==> src/rtl/fft_io_sched_pkg.sv <==
// Shared definitions for the FFT host-side I/O sequencer: default geometry,
// RAM read latency, the sequencer state encoding and a bank-select helper.
package fft_io_sched_pkg;

  localparam int DEF_N_POINT = 2048;
  localparam int DEF_A_BIT   = 9;
  localparam int DEF_D_BIT   = 16;
  localparam int DEF_O_BIT   = 17;
  localparam int DEF_RD_LAT  = 1;

  typedef enum logic [2:0] {
    ST_LOAD  = 3'd0,
    ST_START = 3'd1,
    ST_WAIT  = 3'd2,
    ST_FETCH = 3'd3,
    ST_EMIT  = 3'd4
  } state_t;

  // One-hot write enable for the bank that owns a given sample index
  function automatic logic [3:0] bankWe(input logic [1:0] bank);
    bankWe = 4'b0001 << bank;
  endfunction

endpackage

==> src/rtl/fft_io_serializer.sv <==
// Output side of the sequencer: holds the four bank words read for one
// address and presents them one by one on a valid/ready stream, bank 0 first.
module fft_io_serializer
  import fft_io_sched_pkg::*;
#(
  parameter int O_BIT = DEF_O_BIT
) (
  input  logic             iCLK,
  input  logic             iRESET,
  input  logic             iCLR,
  input  logic             iLOAD,
  input  logic             iLAST_ADDR,
  input  logic [O_BIT-1:0] iHOLD_0,
  input  logic [O_BIT-1:0] iHOLD_1,
  input  logic [O_BIT-1:0] iHOLD_2,
  input  logic [O_BIT-1:0] iHOLD_3,
  input  logic             iM_READY,
  output logic [O_BIT-1:0] oM_DATA,
  output logic             oM_VALID,
  output logic             oM_LAST,
  output logic             oDONE
);

  logic [O_BIT-1:0] r_hold [4];
  logic [1:0]       r_sel;
  logic             r_valid;
  logic             r_last;
  logic [O_BIT-1:0] r_data;

  logic             w_fire;
  logic [1:0]       w_nextSel;

  assign w_fire    = r_valid && iM_READY;
  assign w_nextSel = r_sel + 2'd1;

  // Done means the fourth word of this address has just been accepted
  assign oDONE    = w_fire && (r_sel == 2'd3);
  assign oM_DATA  = r_data;
  assign oM_VALID = r_valid;
  assign oM_LAST  = r_last;

  // Capture a fresh address worth of data, then step through it per handshake
  always_ff @(posedge iCLK or negedge iRESET) begin
    if (!iRESET) begin
      for (int i = 0; i < 4; i++) r_hold[i] <= '0;
      r_sel   <= 2'd0;
      r_valid <= 1'b0;
      r_last  <= 1'b0;
      r_data  <= '0;
    end else if (iCLR) begin
      for (int i = 0; i < 4; i++) r_hold[i] <= '0;
      r_sel   <= 2'd0;
      r_valid <= 1'b0;
      r_last  <= 1'b0;
      r_data  <= '0;
    end else if (iLOAD) begin
      r_hold[0] <= iHOLD_0;
      r_hold[1] <= iHOLD_1;
      r_hold[2] <= iHOLD_2;
      r_hold[3] <= iHOLD_3;
      r_data    <= iHOLD_0;
      r_sel     <= 2'd0;
      r_valid   <= 1'b1;
      r_last    <= 1'b0;
    end else if (w_fire) begin
      if (r_sel == 2'd3) begin
        r_sel   <= 2'd0;
        r_valid <= 1'b0;
        r_last  <= 1'b0;
      end else begin
        r_sel  <= w_nextSel;
        r_data <= r_hold[w_nextSel];
        r_last <= iLAST_ADDR && (r_sel == 2'd2);
      end
    end
  end

endmodule

==> src/rtl/fft_io_sched.sv <==
// Host-side sequencer for the 4-bank radix-4 FFT core: scatters an input
// sample stream over the four banks, starts the core, waits for completion
// and streams the four result banks back out in memory order.
module fft_io_sched
  import fft_io_sched_pkg::*;
#(
  parameter int N_POINT = DEF_N_POINT,
  parameter int A_BIT   = DEF_A_BIT,
  parameter int D_BIT   = DEF_D_BIT,
  parameter int O_BIT   = DEF_O_BIT,
  parameter int RD_LAT  = DEF_RD_LAT
) (
  input  logic             iCLK,
  input  logic             iRESET,
  input  logic             iCLR,
  input  logic [D_BIT-1:0] iS_DATA,
  input  logic             iS_VALID,
  output logic             oS_READY,
  output logic [D_BIT-1:0] oDATA,
  output logic [A_BIT-1:0] oADDR_WR,
  output logic [3:0]       oWE,
  output logic [A_BIT-1:0] oADDR_RD,
  output logic             oSTART,
  input  logic             iFFT_RDY,
  input  logic [O_BIT-1:0] iDATA_RE_0,
  input  logic [O_BIT-1:0] iDATA_RE_1,
  input  logic [O_BIT-1:0] iDATA_RE_2,
  input  logic [O_BIT-1:0] iDATA_RE_3,
  output logic [O_BIT-1:0] oM_DATA,
  output logic             oM_VALID,
  input  logic             iM_READY,
  output logic             oM_LAST,
  output logic             oBUSY
);

  localparam int IN_W  = A_BIT + 2;
  localparam int LAT_W = (RD_LAT < 1) ? 1 : $clog2(RD_LAT + 1);

  localparam logic [A_BIT-1:0] LAST_ADDR   = A_BIT'(N_POINT / 4 - 1);
  localparam logic [IN_W-1:0]  LAST_SAMPLE = IN_W'(N_POINT - 1);
  localparam logic [LAT_W-1:0] LAT_END     = LAT_W'(RD_LAT);

  state_t           r_state;
  state_t           w_next;

  logic             r_sReady;
  logic             r_busy;
  logic             r_start;
  logic [D_BIT-1:0] r_data;
  logic [3:0]       r_we;
  logic [A_BIT-1:0] r_addrWr;
  logic [IN_W-1:0]  r_inCnt;
  logic [A_BIT-1:0] r_addrRd;
  logic [LAT_W-1:0] r_lat;
  logic             r_rdyQ;
  logic             r_rdyPrev;

  logic             w_accept;
  logic             w_lastSample;
  logic             w_rdyRise;
  logic             w_capture;
  logic             w_done;
  logic             w_lastAddr;

  assign w_accept     = iS_VALID && r_sReady && (r_state == ST_LOAD);
  assign w_lastSample = w_accept && (r_inCnt == LAST_SAMPLE);
  assign w_rdyRise    = r_rdyQ && !r_rdyPrev;
  assign w_capture    = (r_state == ST_FETCH) && (r_lat == LAT_END);
  assign w_lastAddr   = (r_addrRd == LAST_ADDR);

  assign oS_READY = r_sReady;
  assign oBUSY    = r_busy;
  assign oSTART   = r_start;
  assign oDATA    = r_data;
  assign oWE      = r_we;
  assign oADDR_WR = r_addrWr;
  assign oADDR_RD = r_addrRd;

  // Next-state decision; abort overrides everything and returns to LOAD
  always_comb begin
    w_next = r_state;
    case (r_state)
      ST_LOAD:  if (w_lastSample) w_next = ST_START;
      ST_START: w_next = ST_WAIT;
      ST_WAIT:  if (w_rdyRise) w_next = ST_FETCH;
      ST_FETCH: if (w_capture) w_next = ST_EMIT;
      ST_EMIT:  if (w_done) w_next = w_lastAddr ? ST_LOAD : ST_FETCH;
      default:  w_next = ST_LOAD;
    endcase
    if (iCLR) w_next = ST_LOAD;
  end

  // State register
  always_ff @(posedge iCLK or negedge iRESET) begin
    if (!iRESET) r_state <= ST_LOAD;
    else         r_state <= w_next;
  end

  // Status outputs follow the upcoming state so they are registered yet timely
  always_ff @(posedge iCLK or negedge iRESET) begin
    if (!iRESET) begin
      r_sReady <= 1'b0;
      r_busy   <= 1'b0;
      r_start  <= 1'b0;
    end else begin
      r_sReady <= (w_next == ST_LOAD);
      r_busy   <= (w_next != ST_LOAD);
      r_start  <= (r_state == ST_START) && !iCLR;
    end
  end

  // Scatter accepted samples round-robin across the banks, one write per sample
  always_ff @(posedge iCLK or negedge iRESET) begin
    if (!iRESET) begin
      r_inCnt  <= '0;
      r_data   <= '0;
      r_we     <= 4'b0000;
      r_addrWr <= '0;
    end else if (iCLR) begin
      r_inCnt  <= '0;
      r_data   <= '0;
      r_we     <= 4'b0000;
      r_addrWr <= '0;
    end else if (w_accept) begin
      r_data   <= iS_DATA;
      r_we     <= bankWe(r_inCnt[1:0]);
      r_addrWr <= r_inCnt[IN_W-1:2];
      r_inCnt  <= r_inCnt + IN_W'(1);
    end else begin
      r_we     <= 4'b0000;
    end
  end

  // Read address and RAM latency counter for the readout phase
  always_ff @(posedge iCLK or negedge iRESET) begin
    if (!iRESET) begin
      r_addrRd <= '0;
      r_lat    <= '0;
    end else if (iCLR) begin
      r_addrRd <= '0;
      r_lat    <= '0;
    end else begin
      case (r_state)
        ST_FETCH: r_lat <= w_capture ? '0 : r_lat + LAT_W'(1);
        ST_EMIT: begin
          if (w_done) r_addrRd <= w_lastAddr ? '0 : r_addrRd + A_BIT'(1);
        end
        default: r_lat <= '0;
      endcase
    end
  end

  // Register the core completion flag and keep its previous value for edge detect
  always_ff @(posedge iCLK or negedge iRESET) begin
    if (!iRESET) begin
      r_rdyQ    <= 1'b0;
      r_rdyPrev <= 1'b0;
    end else begin
      r_rdyQ    <= iFFT_RDY;
      r_rdyPrev <= r_rdyQ;
    end
  end

  fft_io_serializer #(
    .O_BIT(O_BIT)
  ) uSerializer (
    .iCLK      (iCLK),
    .iRESET    (iRESET),
    .iCLR      (iCLR),
    .iLOAD     (w_capture),
    .iLAST_ADDR(w_lastAddr),
    .iHOLD_0   (iDATA_RE_0),
    .iHOLD_1   (iDATA_RE_1),
    .iHOLD_2   (iDATA_RE_2),
    .iHOLD_3   (iDATA_RE_3),
    .iM_READY  (iM_READY),
    .oM_DATA   (oM_DATA),
    .oM_VALID  (oM_VALID),
    .oM_LAST   (oM_LAST),
    .oDONE     (w_done)
  );

endmodule

==> config.mk <==
export PLATFORM = asap7
export DESIGN_NAME = fft_io_sched
export DESIGN_NICKNAME = d
export VERILOG_FILES = /design/src/rtl/fft_io_sched_pkg.sv /design/src/rtl/fft_io_serializer.sv /design/src/rtl/fft_io_sched.sv
export SDC_FILE = /design/constraint.sdc
export NUM_CORES = 1
export LEC_CHECK = 0
export BUFFER_PORTS_ARGS = -buffer_cell BUFx2_ASAP7_75t_R
export CAP_MARGIN = 15
export CORE_ASPECT_RATIO = 1.1
export CORE_UTILIZATION = 40
export CORNER = WC
export DETAILED_ROUTE_END_ITERATION = 8
export PLACE_DENSITY = 0.68
export RECOVER_POWER = 25
export SYNTH_ARGS = -nofsm -noshare
export SYNTH_HDL_FRONTEND = slang
export SYNTH_HIERARCHICAL = 1
export SYNTH_MINIMUM_KEEP_SIZE = 0
export SYNTH_SLANG_ARGS = --single-unit
==> constraint.sdc <==
# times in ps, capacitances in fF
create_clock -name iCLK -period 490 [get_ports iCLK]
set_clock_uncertainty 15 [all_clocks]
set_input_delay 147 -clock iCLK [delete_from_list [all_inputs] [get_ports iCLK]]
set_output_delay 147 -clock iCLK [all_outputs]
set_load 3 [all_outputs]
Yosys cells after proc, flatten, opt, wreduce, memory -nomap -nowiden
Cells that the tools add are included.
{"block": "word_totals", "ff_bits": 147, "out_inout_bits": 60, "wordCells": 103}
{"block": "classes", "add_sub_neg": 4, "order_cmp": 1, "eq_ne": 10, "n_shift": 1, "mux": 43, "n_bitwise": 1, "n_reduce_logical": 23}
{"operator": "68-bit two-way mux", "count": 2}
{"operator": "17-bit two-way mux", "count": 6}
{"operator": "9-bit two-way mux", "count": 6}
{"operator": "17-bit binary-select mux with 2-bit select", "count": 1}
{"operator": "16-bit two-way mux", "count": 2}
{"operator": "11-bit two-way mux", "count": 2}
{"operator": "3-bit two-way mux", "count": 5}
{"operator": "3-bit case mux with 5 select lines", "count": 1}
{"operator": "11-bit by 1-bit adder with 11-bit output, second input constant", "count": 1}
{"operator": "11-bit equality test, second input constant", "count": 1}
{"operator": "1-bit two-way mux", "count": 10}
{"operator": "2-bit two-way mux", "count": 5}
{"operator": "9-bit by 1-bit adder with 9-bit output, second input constant", "count": 1}
{"operator": "9-bit equality test, second input constant", "count": 1}
{"operator": "1-bit logical AND", "count": 9}
{"operator": "3-bit nonzero test", "count": 3}
{"operator": "4-bit two-way mux", "count": 2}
{"operator": "2-bit nonzero test", "count": 4}
{"operator": "3-bit by 2-bit equality test with 1-bit output, second input constant", "count": 2}
{"operator": "3-bit logical NOT", "count": 2}
{"operator": "2-bit AND reduction", "count": 3}
{"operator": "2-bit equality test, second input constant", "count": 2}
{"operator": "1-bit by 2-bit left shift with 4-bit output, first input constant", "count": 1}
{"operator": "3-bit by 1-bit equality test with 1-bit output, second input constant", "count": 1}
{"operator": "other kinds (9)", "count": 10}

Depth between registers and ports, before layout
{"block": "depth", "word_depth": 9, "mapped_depth": 10}

Cells and area by module
Netlist, hierarchy kept.
{"module": "fft_io_serializer", "instances": 1, "cells_each": 541, "area_each_um2": 73.964}
{"module": "fft_io_sched", "instances": 1, "cells_each": 302, "area_each_um2": 43.609}

Least setup slack after synthesis
No wires, ideal clock.
{"block": "synth_timing", "path_kind": "register -> register", "from": "register r_state[2]", "to": "register uSerializer.r_data[13], in the netlist uSerializer/oM_DATA[13]", "t_arrival_ps": 448.3, "setup_slack_ps": -5.8, "path_stages_with_launch": 11, "path_buffers": 3, "period_less_slack_ps": 495.8, "cell_sequence": "DFFASRHQNx1 > INVx1 > OR4x1 > INVx1 > BUFx6f > NOR2x2 > OA31x2 > BUFx6f > NAND2x1 > OA211x2 > BUFx6f"}
{"block": "synth_between", "elab_chain_len": 4, "elab_cells_between_ends": 7, "classes_between": "eq/ne (2); mux (2); reduce/logical (3)"}
{"element": "start: declaration", "line": "fft_io_sched.sv:43", "source": "state_t r_state;"}
{"element": "start signal: assignment", "line": "fft_io_sched.sv:96", "source": "else r_state <= w_next;"}
{"element": "3-bit by 2-bit equality test with 1-bit output (*)", "line": "fft_io_sched.sv:68", "source": "assign w_capture = (r_state == ST_FETCH) && (r_lat == LAT_END);"}
{"element": "1-bit logical AND (*)", "line": "fft_io_sched.sv:68"}
{"element": "via w_capture", "line": "fft_io_sched.sv:61", "source": "logic w_capture;"}
{"element": "3-bit != test (no line), or another cell as far along"}
{"element": "2-bit AND reduction (no line) / 17-bit two-way mux (equally long branches)"}
{"element": "end signal: assignment", "line": "fft_io_serializer.sv:61", "source": "r_data <= iHOLD_0;"}
{"element": "end signal: assignment", "line": "fft_io_serializer.sv:72", "source": "r_data <= r_hold[w_nextSel];"}
{"element": "end: declaration", "line": "fft_io_serializer.sv:28", "source": "logic [O_BIT-1:0] r_data;"}
The timed path passes the listed nets; every way through them passes the cells marked *.
A chain may end at the register's enable or synchronous reset.

Worst setup path after layout
{"block": "layout_timing", "from": "register r_state[2]", "to": "register uSerializer.r_data[12], in the netlist uSerializer/oM_DATA[12]"}
The elaborated chain is that of the path after synthesis.

==> run metrics <==
Starting Density=0.405; antenna viol nets, final=0; largest area contributor in the netlist=DFFASRHQNx1; worst path required time=566 ps; WP data arrival=550 ps; Ys Warns=33; Setup Viol. Count Final=0; post-synthesis sequential area ratio=0.474; violated checks=slew limit; first-pass GRT wire length=3.76 mm; # IOs=150; Final WS setup=15.8 ps; Sum Neg Setup Slack=0 ps; Final Power=0.487 mW; die area=367 um2; WL final=2.39 mm; Worst Hold Class=in -> reg; Crit Path Max Fanout=33; Worst-Skew Late Latency=126 ps; Reg clk slew, reported paths=24 ps; GRT Total Usage=0.0801; FF-to-FF setup slack=16 ps; initial DRC count=220; DRC=0; core box area=291 um2; n_diodes=0; total clock sinks=147; syn_area_per_cell=0.139 um2; die span in x=18.3 um; crit path launch type=flop; #FFs+latches synth=147; Fmax=2110 MHz; Worst setup EP type=flop; GR Overflow Total=0; largest net degree at the start of global routing=72; htree depth=4; Slew Limit Fails=48; CP Capture Point=uSerializer/oM_DATA[12]; Mapped Area=118 um2; vias per inst=6.62; Peak VDD IR=2400 uV; Static Leakage=1440 nW; Final Critical Period=474 ps; CTS Buffer Depth=2; RSZ-0062 raised after global routing=false; Async S/R FF share, synth=1.00; Die H=20.0 um; drt pass-1 iters=4; Max transition margin=-0.0379; Rows=66; TritonCTS Buffers=17; status=complete, but fails checks; worst reg2reg path startpoint=r_state[2]; Layout area overhead=14.5%; Final Hold Fails=0; actual slew at the worst max-slew pin=332 ps; final hold slack=33.0 ps; share of cells above drive strength 1=0.360; post-place setup slack=33.6 ps; Fill cells=1550; Root Buffer=BUFx4; ys flop type=DFFASRHQNx1; Cells after Synth=843; PwrDens=3620 nW/um2; r2r endpoint=uSerializer/oM_DATA[12]; final critical-path share of the clock period=0.968; kind of critical path=reg -> reg; CTS tree=done; GP Congestion=0.536; post-detail-place hpwl=1.70 mm; vias post-DR=7863; Port Buf Inserts=149; vias in the first global route=7318; Area contributors post-synth=DFFASRHQNx1 (47%), OA211x2 (9.3%), NAND2x1 (7.4%); nets=1133; R2R depth=7; top-area cell type share of the netlist area=0.474; Netlist cell types=39; max_cap viols=0; Routed wire per std cell=2.01 um; crit path from=r_state[2]
## cells by family (layout without fill, tap and decap cells)
logic type | count (synthesis) | count (layout) | synth area share
AOI/OAI and AO/OA | 184 | 184 | 0.181
xor gates and xnor gates | 6 | 6 | 0.00831
other | 2 | 147 | 0.000744
buffers and inverters | 262 | 330 | 0.146
and+or+nand+nor | 242 | 242 | 0.190
DFF | 147 | 147 | 0.474
## where the power goes
group	internal (mW)	switching, mW	total, mW
registers	0.168	0.00329	0.172
clock network	0.145	0.115	0.260
logic	0.0213	0.0333	0.0557
## through the flow
stage	cell area, um2	utilization	std cells
after global routing	135	0.463	1188
after floorplan	124	-	988
after CTS	135	0.463	1184
final	135	0.463	1188
after global placement	129	0.445	1151
after detailed placement	129	0.445	1151
## per-layer routing
metal  share of wire  vias to the layer above  wire (um)  global-route usage
M1                 -                     2945          -                   -
M2              0.37                     4321        895               0.177
M3              0.49                      472       1160               0.155
M4             0.078                      125        187              0.0256
M5             0.061                        0        145              0.0363
M6                 0                        0          0                   0
M7                 0                        -          0                   0
## worst max-delay path, cell delays in order (launching register included)
cell and delay (ps):
DFFASRHQNx1 89, INVx1 26, OR4x1 60, INVx2 36, BUFx5 75, AND2x2 53, AO221x1 31, OA211x2 39
## registers in the layout (all words and copies together) (netlist names), 2 cells and up
signal / count
r_inCnt: 11
oDATA: 16
uSerializer/r_hold: 68
oADDR_RD: 9
uSerializer/oM_DATA: 17
uSerializer/r_sel: 2
oWE: 4
oADDR_WR: 9
r_state: 3
## timing repair
| item | in CTS | in global routing |
|---|---|---|
| setup buffers | 0 | 3 |
| hold endpoints to repair | 1 | 1 |
| hold buffers | 1 | 1 |
| setup endpoints to repair | 0 | 2 |
| gates resized for setup | 0 | 0 |
## layout make-up
type,instances,area [um2],area share
repair buffers,183,13.8,0.103
clock buffers,22,4.17,0.0310
tie cells,147,6.43,0.0478
well taps,132,3.85,0.0286
multi-input cells,432,44.6,0.331
inverters,115,5.18,0.0384
clock inverters,10,0.889,0.00661
flip-flops and latches,147,55.7,0.414
## worst min-delay path by stage
stage	slack [ps]	from	depth (start not counted)	endpoint
2_1_floorplan	55	r_rdyQ	1	r_rdyPrev
3_3_place_gp	58	r_rdyQ	1	r_rdyPrev
3_5_place_dp	58	r_rdyQ	1	r_rdyPrev
4_1_cts	2	iFFT_RDY	1	r_rdyQ
5_1_grt	23	iFFT_RDY	2	r_rdyQ
6_report	33	iFFT_RDY	2	r_rdyQ
## placed cells by master (no fill, tap or decap), types with 4 or more instances in the layout
| cell type | instances |
|---|---|
| AND2x2 | 24 |
| AND3x1 | 15 |
| AND4x1 | 7 |
| AO21x1 | 40 |
| AO221x1 | 18 |
| BUFx10 | 17 |
| BUFx2 | 174 |
| BUFx6f | 4 |
| DFFASRHQNx1 | 147 |
| INVx1 | 110 |
| INVx3 | 5 |
| INVx5 | 5 |
| NAND2x1 | 100 |
| NOR2x1 | 55 |
| OA211x2 | 94 |
| OA21x2 | 18 |
| OAI21x1 | 4 |
| OR2x2 | 4 |
| OR3x1 | 10 |
| OR4x1 | 8 |
| OR5x1 | 6 |
| TIEHIx1 | 147 |
## Yosys cell counts, types with 6 or more instances
| cell | count |
|---|---|
| DFFASRHQNx1 | 147 |
| BUFx2 | 115 |
| INVx1 | 113 |
| NAND2x1 | 100 |
| OA211x2 | 94 |
| NOR2x1 | 55 |
| AO21x1 | 40 |
| AND2x2 | 24 |
| AO221x1 | 18 |
| BUFx3 | 18 |
| OA21x2 | 18 |
| AND3x1 | 15 |
| BUFx6f | 13 |
| OR3x1 | 10 |
| OR4x1 | 8 |
| AND4x1 | 7 |
| OR5x1 | 6 |
(Power assumes the default switching activity.)
